## src/rtl/mbist_pkg.sv

```systemverilog
// Shared types and the March C- element table for the memory BIST sequencer.
package mbist_pkg;

    typedef enum logic [1:0] {
        ST_IDLE  = 2'd0,
        ST_RUN   = 2'd1,
        ST_DRAIN = 2'd2,
        ST_DONE  = 2'd3
    } state_t;

    typedef enum logic [2:0] {
        E0 = 3'd0,
        E1 = 3'd1,
        E2 = 3'd2,
        E3 = 3'd3,
        E4 = 3'd4,
        E5 = 3'd5
    } elem_t;

    localparam logic BG_ZERO = 1'b0;
    localparam logic BG_ONE  = 1'b1;

    // op0 is always issued; op1 only when two_ops is set
    typedef struct packed {
        logic two_ops;
        logic down;
        logic op0_wr;
        logic op0_bg;
        logic op1_wr;
        logic op1_bg;
    } elem_desc_t;

    localparam elem_desc_t [5:0] ELEM_TABLE = {
        elem_desc_t'{1'b0, 1'b0, 1'b0, BG_ZERO, 1'b0, BG_ZERO},  // E5 up   (r0)
        elem_desc_t'{1'b1, 1'b1, 1'b0, BG_ONE,  1'b1, BG_ZERO},  // E4 down (r1, w0)
        elem_desc_t'{1'b1, 1'b1, 1'b0, BG_ZERO, 1'b1, BG_ONE },  // E3 down (r0, w1)
        elem_desc_t'{1'b1, 1'b0, 1'b0, BG_ONE,  1'b1, BG_ZERO},  // E2 up   (r1, w0)
        elem_desc_t'{1'b1, 1'b0, 1'b0, BG_ZERO, 1'b1, BG_ONE },  // E1 up   (r0, w1)
        elem_desc_t'{1'b0, 1'b0, 1'b1, BG_ZERO, 1'b0, BG_ZERO}   // E0 up   (w0)
    };

    function automatic elem_desc_t elem_desc(input elem_t e);
        return (e > E5) ? ELEM_TABLE[0] : ELEM_TABLE[e];
    endfunction

endpackage

```

## src/rtl/mbist_addr_gen.sv

```systemverilog
// Loadable up/down address counter; 'last' flags the terminal address of the current sweep.
module mbist_addr_gen #(
    parameter int ADDR_W = 4
) (
    input  logic              clk,
    input  logic              rst_n,
    input  logic              load,
    input  logic              load_down,
    input  logic              step,
    output logic [ADDR_W-1:0] addr,
    output logic              last
);

    logic [ADDR_W-1:0] addr_reg;
    logic              down_reg;

    always_ff @(posedge clk or negedge rst_n) begin
        if (!rst_n) begin
            addr_reg <= '0;
            down_reg <= 1'b0;
        end else if (load) begin
            down_reg <= load_down;
            addr_reg <= load_down ? {ADDR_W{1'b1}} : {ADDR_W{1'b0}};
        end else if (step) begin
            addr_reg <= down_reg ? addr_reg - 1'b1 : addr_reg + 1'b1;
        end
    end

    assign addr = addr_reg;
    assign last = down_reg ? (addr_reg == {ADDR_W{1'b0}}) : (addr_reg == {ADDR_W{1'b1}});

endmodule

```

## src/rtl/mbist_march_ctrl.sv

```systemverilog
// March C- sequencer: one SRAM op per RUN cycle, one-stage read compare, sticky fail capture.
module mbist_march_ctrl
    import mbist_pkg::*;
#(
    parameter int ADDR_W = 4,
    parameter int DATA_W = 8
) (
    input  logic              clk,
    input  logic              rst_n,
    input  logic              start,
    input  logic              abort,
    output logic              mem_en,
    output logic              mem_we,
    output logic [ADDR_W-1:0] mem_addr,
    output logic [DATA_W-1:0] mem_wdata,
    input  logic [DATA_W-1:0] mem_rdata,
    output logic              busy,
    output logic              done,
    output logic              fail,
    output logic [ADDR_W-1:0] fail_addr,
    output logic [2:0]        fail_elem,
    output logic [7:0]        fail_count
);

    state_t            state_reg, state_next;
    elem_t             elem_reg, elem_next;
    logic              op_idx_reg;
    elem_desc_t        desc, next_desc;
    logic              cur_wr, cur_bg, last_op;
    logic [ADDR_W-1:0] ag_addr;
    logic              ag_last, ag_load, ag_load_down, ag_step;
    logic              start_run, run_adv, elem_end, final_op;

    logic              cmp_valid_reg;
    logic [DATA_W-1:0] cmp_exp_reg;
    logic [ADDR_W-1:0] cmp_addr_reg;
    elem_t             cmp_elem_reg;
    logic              miscompare;

    logic              fail_reg;
    logic [ADDR_W-1:0] fail_addr_reg;
    logic [2:0]        fail_elem_reg;
    logic [7:0]        fail_count_reg;

    assign desc      = elem_desc(elem_reg);
    assign elem_next = elem_t'(elem_reg + 3'd1);
    assign next_desc = elem_desc(elem_next);
    assign cur_wr    = op_idx_reg ? desc.op1_wr : desc.op0_wr;
    assign cur_bg    = op_idx_reg ? desc.op1_bg : desc.op0_bg;
    assign last_op   = !desc.two_ops || op_idx_reg;

    assign start_run = ((state_reg == ST_IDLE) || (state_reg == ST_DONE)) && start;
    assign run_adv   = (state_reg == ST_RUN) && !abort;
    assign elem_end  = last_op && ag_last;
    assign final_op  = elem_end && (elem_reg == E5);

    // Element boundaries reload the counter rather than relying on wrap-around
    assign ag_load      = start_run || (run_adv && elem_end && (elem_reg != E5));
    assign ag_load_down = start_run ? 1'b0 : next_desc.down;
    assign ag_step      = run_adv && last_op && !ag_last;

    mbist_addr_gen #(.ADDR_W(ADDR_W)) u_addr_gen (
        .clk       (clk),
        .rst_n     (rst_n),
        .load      (ag_load),
        .load_down (ag_load_down),
        .step      (ag_step),
        .addr      (ag_addr),
        .last      (ag_last)
    );

    always_ff @(posedge clk or negedge rst_n) begin
        if (!rst_n) state_reg <= ST_IDLE;
        else        state_reg <= state_next;
    end

    always_comb begin
        state_next = state_reg;
        case (state_reg)
            ST_IDLE, ST_DONE: if (start) state_next = ST_RUN;
            ST_RUN: begin
                if (abort)         state_next = ST_IDLE;
                else if (final_op) state_next = ST_DRAIN;
            end
            ST_DRAIN: state_next = abort ? ST_IDLE : ST_DONE;
            default:  state_next = ST_IDLE;
        endcase
    end

    always_comb begin
        mem_en    = 1'b0;
        mem_we    = 1'b0;
        mem_addr  = '0;
        mem_wdata = '0;
        busy      = (state_reg == ST_RUN) || (state_reg == ST_DRAIN);
        done      = (state_reg == ST_DONE);
        if (state_reg == ST_RUN) begin
            mem_en   = 1'b1;
            mem_we   = cur_wr;
            mem_addr = ag_addr;
            if (cur_wr) mem_wdata = {DATA_W{cur_bg}};
        end
    end

    always_ff @(posedge clk or negedge rst_n) begin
        if (!rst_n) begin
            elem_reg      <= E0;
            op_idx_reg    <= 1'b0;
            cmp_valid_reg <= 1'b0;
            cmp_exp_reg   <= '0;
            cmp_addr_reg  <= '0;
            cmp_elem_reg  <= E0;
        end else if (start_run) begin
            elem_reg      <= E0;
            op_idx_reg    <= 1'b0;
            cmp_valid_reg <= 1'b0;
        end else if (run_adv) begin
            op_idx_reg    <= !last_op;
            if (elem_end && (elem_reg != E5)) elem_reg <= elem_next;
            cmp_valid_reg <= !cur_wr;
            cmp_exp_reg   <= {DATA_W{cur_bg}};
            cmp_addr_reg  <= ag_addr;
            cmp_elem_reg  <= elem_reg;
        end else begin
            cmp_valid_reg <= 1'b0;
        end
    end

    // Abort discards the compare that would otherwise land this cycle
    assign miscompare = cmp_valid_reg && !abort && (mem_rdata != cmp_exp_reg);

    always_ff @(posedge clk or negedge rst_n) begin
        if (!rst_n) begin
            fail_reg       <= 1'b0;
            fail_addr_reg  <= '0;
            fail_elem_reg  <= '0;
            fail_count_reg <= '0;
        end else if (start_run) begin
            fail_reg       <= 1'b0;
            fail_addr_reg  <= '0;
            fail_elem_reg  <= '0;
            fail_count_reg <= '0;
        end else if (miscompare) begin
            if (fail_count_reg != 8'hFF) fail_count_reg <= fail_count_reg + 8'd1;
            if (!fail_reg) begin
                fail_reg      <= 1'b1;
                fail_addr_reg <= cmp_addr_reg;
                fail_elem_reg <= cmp_elem_reg;
            end
        end
    end

    assign fail       = fail_reg;
    assign fail_addr  = fail_addr_reg;
    assign fail_elem  = fail_elem_reg;
    assign fail_count = fail_count_reg;

endmodule

```

## config.mk

```make
export PLATFORM = ihp-sg13g2
export DESIGN_NAME = mbist_march_ctrl
export DESIGN_NICKNAME = d
export VERILOG_FILES = /design/src/rtl/mbist_pkg.sv /design/src/rtl/mbist_addr_gen.sv /design/src/rtl/mbist_march_ctrl.sv
export SDC_FILE = /design/constraint.sdc
export NUM_CORES = 1
export LEC_CHECK = 0
export ABC_AREA = 1
export BUFFER_PORTS_ARGS = -buffer_cell sg13g2_buf_2
export CORE_MARGIN = 35
export CORE_UTILIZATION = 55
export DETAILED_ROUTE_END_ITERATION = 16
export GPL_TIMING_DRIVEN = 0
export PLACE_DENSITY = 0.91
export SLEW_MARGIN = 25
export SYNTH_ARGS = -nofsm -noshare
export SYNTH_HDL_FRONTEND = slang
export SYNTH_HIERARCHICAL = 1
export SYNTH_SLANG_ARGS = --single-unit
```

## constraint.sdc

```tcl
create_clock -name clk -period 1.5 [get_ports clk]
set_input_delay 0.075 -clock clk [delete_from_list [all_inputs] [get_ports clk]]
set_output_delay 0.075 -clock clk [all_outputs]
set_load 0.05 [all_outputs]
```

==> results.ini, run 1 <==
[run_status]
status = finished, final reports clean

[floorplan]
initial_core_util_pct = 59.1
rows = 20
dieArea_mm2 = 0.0229
coreArea_mm2 = 0.00613
chipHeight_um = 151
fp.dieW_um = 151
n_tap_cell = 0
io_pins = 44

[cts]
cts.sink_count = 36
cts_buffer_depth = 2
holdBufCountCts = 0
h-tree-depth = 3
insertion_delay_ns = 0.23
clk_pin_slew_worst_paths_ns = 0.04
cts_made_buffers = 9
root_buffer = buf_4
cts_tree = built

[drt]
wl_metal4_um = 222
drt-metal2-wl_mm = 4.17
drtAntennaViolNets = 0
detail_route.iter0.violations = 107
wl_per_cell_um = 22.9
viasPerCell = 5.72
vias = 1894
totalWireLength_mm = 7.57
drc = 0
firstDrtPassIters = 4
wl_metal3_mm = 3.18

[logic_synthesis]
synthFlopType = dfrbpq_1
yosys.area_share.xor_xnor_pct = 2.00
syn-num-nets = 275
synth-simple-area-share_pct = 35.1
synth_comb_area_leader = simple AND/OR/NAND/NOR gates
synth_seq_area_share_pct = 48.6
ys.warnings.count = 4
synth_cell_types = 24
netlist_instances = 263
synth.avg_cell_area_um2 = 13.8
syn_area_mm2 = 0.00363
muxShareOfSynthArea_pct = 0
synth-seq-cells = 36
synth-compound-area-share_pct = 7.15

[worst_setup_path]
critPathTopFamily = simple AND/OR/NAND/NOR gates
arrival_ns = 1.50
crit_cells = 12
crit_type = reg2reg
reg2reg_depth = 12
slowest_delay_ns = 0.20
endpoint_kind = flop
path_cells = inv_2, nor2_2, inv_4, nor2_2, buf_8, inv_4, buf_1, buf_4, nor3_2, nor2b_2, nand3b_1, nand2_1
cp_slowest_cell = dfrbpq_1
critPathBufInv = 6
cp_max_fo = 8
setup.worst_path.start_class = flop
cp_data_required_time_ns = 1.61

[power]
finalPower_w = 0.00306
vdd_drop_max_v = 0.0128
leakage_nw = 137
power_density_mw_per_mm2 = 709

[sta]
period_needed_ns = 1.39
rsz0062_at_grt = false
fanout_violations = 0
fin_setup_tns_ns = 0
fin_skew_ns = 0.00739
hold_viol_final = 0
fin_crit_sh_pct = 92.4
setup_viol = 0
holdWs_ns = 0.110
relSlewSlack_pct = 88.5
timing.fmax_ghz = 0.721
maxSlewViolCount = 0
worstMarginPinSlew_ns = 0.289

[layout]
largest_reg_flops = 8
layout_commonest_cell = nand2_1
layout_common_cells = nand2_1, buf_2, dfrbpq_1
area_growth_pct = 18.9
stdcell_area_mm2 = 0.00431
register_area_mm2 = 0.00176
fill_cells = 299
drive_gt1_share_pct = 23.9
multi_input_area_mm2 = 0.00163
fin_cells = 331
finalNetCount = 341
antenna_cells = 0

[placed_design]
place.gp.congestion = 0.529
placed_area_mm2 = 0.00410
place_inst = 316
dp_hpwl_mm = 6.04
port_buffers = 43

[global_routing]
track_usage_pct = 4.42
grt_pass1_vias = 1746
antenna_found_initial = 0
grt_max_degree = 9
grt_overflow = 0
grt_pass1_wl_mm = 11.6

[worst_hold_path]
hold-path-cell-count = 4
hold_class = in2reg

[flow_run]
maxCapViolCount = 0

## per-stage QoR
stage,utilization [%],setup WS [ns]
floorplan,-,0.0219
global placement,65.7,0.0119
detailed placement,66.9,-0.146
CTS,69.9,0.00865
global route,70.3,0.00394
finish,70.3,0.113
## layout make-up
type                       instances  share of cell area, %
buffer                            10                   1.73
clock buffer                       9                   3.03
sequential                        36                   40.9
clock inverter                     4                  0.505
timing repair buffer              55                   11.7
inverter                          32                   4.38
multi-input combinational        185                   37.8
## Yosys cell counts (2+ instances only)
master	number	area [um^2]
a21oi_1	15	136
and2_1	2	18.1
buf_1	10	72.6
dfrbpq_1	36	1760
inv_1	29	158
inv_4	2	21.8
nand2_1	66	479
nand2_2	5	54.4
nand3_1	20	181
nand3b_1	2	25.4
nand4_1	4	43.5
nor2_1	26	189
nor2_2	4	43.5
nor2b_1	5	45.4
nor2b_2	2	25.4
nor3_1	12	109
nor3_2	3	49.0
o21ai_1	11	99.8
xnor2_1	2	29.0
xor2_1	3	43.5
## timing repair
action,in CTS,in global routing
setup buffers,1,1
setup endpoints to repair,4,4
gates resized for setup,6,4
pin swaps,1,2
endpoints found under the hold margin,0,0
## where the power goes
part / switching (W) / internal, W
clock network: 0.000224 / 0.000228
logic: 0.000607 / 0.000296
registers: 0.000115 / 0.00159
total: 0.000946 / 0.00211
## path summary, 6_finish.rpt
check | slack, ns | to | startpoint
setup / recovery | 0.11 | u_addr_gen/addr[1]$_DFFE_PN0P_ | state_reg[0]$_DFFE_PN0P_
hold / removal | 0.11 | state_reg[1]$_DFFE_PN0P_ | abort
setup reg to reg | 0.11 | u_addr_gen/addr[1]$_DFFE_PN0P_ | state_reg[0]$_DFFE_PN0P_
hold reg to reg | 0.29 | fail_addr[3]$_DFFE_PN0P_ | fail_addr[3]$_DFFE_PN0P_
max in group asynchronous | 0.93 | fail_count[0]$_DFFE_PN0P_ | rst_n
min in group asynchronous | 0.14 | u_addr_gen/addr[2]$_DFFE_PN0P_ | rst_n
## worst min-delay path: stages
cell	delay (ns)
buf_2	0.08
nor2_1	0.05
nand3_1	0.04
nand2_1	0.05
## per-layer routing
| layer | vias to the layer above | track usage (%) | share of wire [%] |
|---|---|---|---|
| Metal5 | - | 0 | 0 |
| Metal4 | 0 | 0 | 2.9 |
| Metal3 | 52 | 6.56 | 42 |
| Metal2 | 846 | 11.6 | 55 |
| Metal1 | 996 | - | - |
## cell families after synthesis
family	Yosys count
xor+xnor	5
compound gates	28
buf+inv	42
flops	36
simple gates	152
No activity file was read; power rests on OpenSTA's default activity.
==> run 2, diff against run 1 <==
--- a/config.mk
+++ b/config.mk
@@ -5,14 +5,14 @@
 export SDC_FILE = /design/constraint.sdc
 export NUM_CORES = 1
 export LEC_CHECK = 0
-export ABC_AREA = 1
 export BUFFER_PORTS_ARGS = -buffer_cell sg13g2_buf_2
+export CAP_MARGIN = 20
 export CORE_MARGIN = 35
 export CORE_UTILIZATION = 55
 export DETAILED_ROUTE_END_ITERATION = 16
 export GPL_TIMING_DRIVEN = 0
 export PLACE_DENSITY = 0.91
-export SLEW_MARGIN = 25
+export SLEW_MARGIN = 5
 export SYNTH_ARGS = -nofsm -noshare
 export SYNTH_HDL_FRONTEND = slang
 export SYNTH_HIERARCHICAL = 1
==> run 2 against run 1 <==
Wire length up 1.9%. First-iteration DRC count increased by 21%. Die area is 0.26% lower. Clock skew is 0.0014 ns lower. Global-route usage up 0.10 points. Combinational power is 58% lower. Critical path type unchanged. Largest cell class unchanged. Largest power group unchanged.
==> results.ini, run 2 <==
[drt]
firstDrtPassIters = 4  ; unchanged
viasPerCell = 6.04  ; +5.6%
drc = 0  ; unchanged
detail_route.iter0.violations = 129  ; +21%
wl_per_cell_um = 25.6  ; +12%
vias = 1818  ; -4.0%
totalWireLength_mm = 7.72  ; +1.9%
drtAntennaViolNets = 0  ; unchanged

[global_routing]
grt_overflow = 0  ; unchanged
grt_pass1_vias = 1817  ; +4.1%
track_usage_pct = 4.52  ; +0.10 points
grt_pass1_wl_mm = 11.4  ; -1.3%
metal3_usage_pct = 7.22  ; +0.66 points
top_usage_layer = Metal2
grt_max_degree = 9  ; unchanged
grt_util_metal2_pct = 11.3  ; -0.38 points
gr-usage-metal4_pct = 0  ; unchanged
antenna_found_initial = 0  ; unchanged

[placed_design]
dp_hpwl_mm = 6.07  ; +0.45%
port_buffers = 43  ; unchanged
place.gp.congestion = 0.549  ; +3.8%
pre_cts_ws_ns = -0.139  ; +0.00712 ns

[logic_synthesis]
yosys.area_share.xor_xnor_pct = 4.42  ; +2.4 points
muxShareOfSynthArea_pct = 5.03  ; +5.0 points
synth_cell_types = 30  ; +25%
synth_top_cell_area_share_pct = 48.9  ; +0.25 points
synthFlopType = dfrbpq_1
netlist_instances = 223  ; -15%
synthTopCellsByArea = dfrbpq_1, mux2_1, nand3_1, nor2_1, nand2_1
synth-compound-area-share_pct = 9.30  ; +2.1 points
synth_top_cell_by_area = dfrbpq_1
synth-simple-area-share_pct = 27.3  ; -7.8 points
synth_most_common_cell = dfrbpq_1
synth-seq-cells = 36  ; unchanged
ys.warnings.count = 4  ; unchanged
syn-num-nets = 235  ; -15%
synth.avg_cell_area_um2 = 16.2  ; +17%
syn_area_mm2 = 0.00361  ; -0.50%
ys_top_cells_by_count = dfrbpq_1, nor2_1, nand2_1, nand3_1, and2_1
synth_seq_area_share_pct = 48.9  ; +0.25 points
synth_comb_area_leader = simple AND/OR/NAND/NOR gates

[cts]
cts.sink_count = 36  ; unchanged
cts_tree = built
cts_made_buffers = 9  ; unchanged
clk_pin_slew_worst_paths_ns = 0.04  ; about the same
root_buffer = buf_4
insertion_delay_ns = 0.22  ; about the same
cts_buffer_depth = 2  ; unchanged
h-tree-depth = 3  ; unchanged

[worst_setup_path]
slowest_delay_ns = 0.26  ; +0.06 ns
critPathBufInv = 3  ; -3
crit_type = reg2reg
cp_data_required_time_ns = 1.59  ; -0.02 ns
cp_max_fo = 8  ; unchanged
setup.worst_path.start_class = flop
cp_slowest_cell = dfrbpq_1
arrival_ns = 1.55  ; +0.05 ns
regToRegStartpoint = state_reg[1]$_DFFE_PN0P_
regToRegSetupSlack_ns = 0.05  ; -0.07 ns
critPathTopFamily = simple AND/OR/NAND/NOR gates
endpoint_kind = flop
reg2reg_depth = 9  ; -3
path_cells = xnor2_1, nand2_1, buf_1, buf_1, nand2_2, inv_2, and3_1, mux2_1, nor3_2
path_common_cell = buf_1
r2r-end = u_addr_gen/addr[3]$_DFFE_PN0P_

[sta]
finalWorstSetupSlack_ns = 0.0481  ; -0.0654 ns
hold_viol_final = 0  ; unchanged
maxSlewViolCount = 0  ; unchanged
setup_viol = 0  ; unchanged
holdWs_ns = 0.0692  ; -0.0411 ns
relSlewSlack_pct = 87.0  ; -1.5 points
period_needed_ns = 1.45  ; +0.0654 ns
worstMarginPinSlew_ns = 0.327  ; +0.0377 ns
fin_crit_sh_pct = 96.8  ; +4.4 points
fanout_violations = 0  ; unchanged
fin_skew_ns = 0.00600  ; -0.00139 ns
timing.fmax_ghz = 0.689  ; -4.5%

[flow_run]
maxCapViolCount = 0  ; unchanged

[layout]
drive_gt1_share_pct = 23.6  ; -0.28 points
fin_util_pct = 71.3  ; +0.98 points
area_growth_pct = 20.4
finalNetCount = 311  ; -8.8%
antenna_cells = 0  ; unchanged
layout_commonest_cell = buf_2
layout_common_cells = buf_2, dfrbpq_1, buf_1
largest_reg_flops = 8  ; unchanged

[power]
leakage_nw = 134  ; -1.9%
finalPower_w = 0.00233  ; -24%
power_density_mw_per_mm2 = 537  ; -24%
vdd_drop_max_v = 0.00437  ; -66%

[floorplan]
rows = 20  ; unchanged
n_tap_cell = 0  ; unchanged
dieArea_mm2 = 0.0228  ; -0.26%
io_pins = 44  ; unchanged
coreArea_mm2 = 0.00610  ; -0.59%
chipHeight_um = 151  ; -0.13%
fp.dieW_um = 151  ; -0.13%
initial_core_util_pct = 59.2  ; about the same

[worst_hold_path]
hold-path-cell-count = 2  ; -2
hold_end = fail_count[6]$_DFFE_PN0P_
hold_class = in2reg
hp-start = start

[run_status]
status = finished, final reports clean

==> run 2: cell count changes in the layout (fill, tap and decap cells not counted), moves of 5 or more <==
cell | before | now
a21oi_1 | 15 | 8
and2_1 | 2 | 14
buf_1 | 18 | 31
inv_1 | 32 | 14
mux2_1 | 0 | 10
nand2_1 | 64 | 17
nand2_2 | 7 | 1
nor3_1 | 10 | 5
==> run 2: repair_timing <==
item	in CTS	in global routing
pin swaps	1	3
gates resized for setup	5	4
setup buffers	3	5
hold buffers	0	0
gates cloned	0	0
setup endpoints to repair	4	4
==> run 2: how the worst max path moves through the flow <==
stage               slack [ns]                             from                             end  cells past startpoint
detailed placement       -0.14   u_addr_gen/addr[0]$_DFFE_PN0P_  u_addr_gen/addr[3]$_DFFE_PN0P_                     11
global route             -0.03         state_reg[1]$_DFFE_PN0P_  u_addr_gen/addr[3]$_DFFE_PN0P_                      9
floorplan                 0.13  u_addr_gen/down_reg$_DFFE_PN0P_  u_addr_gen/addr[3]$_DFFE_PN0P_                     11
global placement         -0.02  u_addr_gen/down_reg$_DFFE_PN0P_  u_addr_gen/addr[3]$_DFFE_PN0P_                     11
finish                    0.05         state_reg[1]$_DFFE_PN0P_  u_addr_gen/addr[3]$_DFFE_PN0P_                      9
CTS                       0.03  u_addr_gen/down_reg$_DFFE_PN0P_  u_addr_gen/addr[3]$_DFFE_PN0P_                     11
==> run 2: logic make-up (layout without fill, tap and decap cells) <==
group	count (synthesis)	after routing
buffers and inverters	25	103
muxes	10	10
and+or+nand+nor	109	109
DFF	36	36
xor gates and xnor gates	11	11
AOI/OAI and AO/OA	32	32
==> run 2: stage by stage <==
step,setup TNS (ns),instances,cell area (um^2)
final,0,301,4350
after global routing,-0.0429,301,4350
after CTS,0,296,4290
after detailed placement,-0.386,280,4100
after global placement,-0.0331,266,4000
after floorplan,0,223,3610
==> run 2: layout make-up <==
| cell class | instances | area, um^2 |
|---|---|---|
| multi-input combinational | 162 | 1690 |
| clock buffer | 9 | 131 |
| timing repair buffer | 65 | 552 |
| fill | 279 | 1750 |
| clock inverter | 4 | 21.8 |
| sequential | 36 | 1770 |
| buffer | 14 | 123 |
| inverter | 11 | 61.7 |
==> run 2: power by group <==
group / total (W) / internal, W / switching [W]
logic: 0.000376 / 0.000160 / 0.000216
clock network: 0.000443 / 0.000227 / 0.000215
registers: 0.00152 / 0.00145 / 0.0000704
total: 0.00233 / 0.00183 / 0.000502
==> run 2: routing by layer <==
metal   up-vias  routed length (um)
Metal4        0                 341
Metal2      811                4010
Metal1      945                   -
Metal5        -                   0
Metal3       62                3360
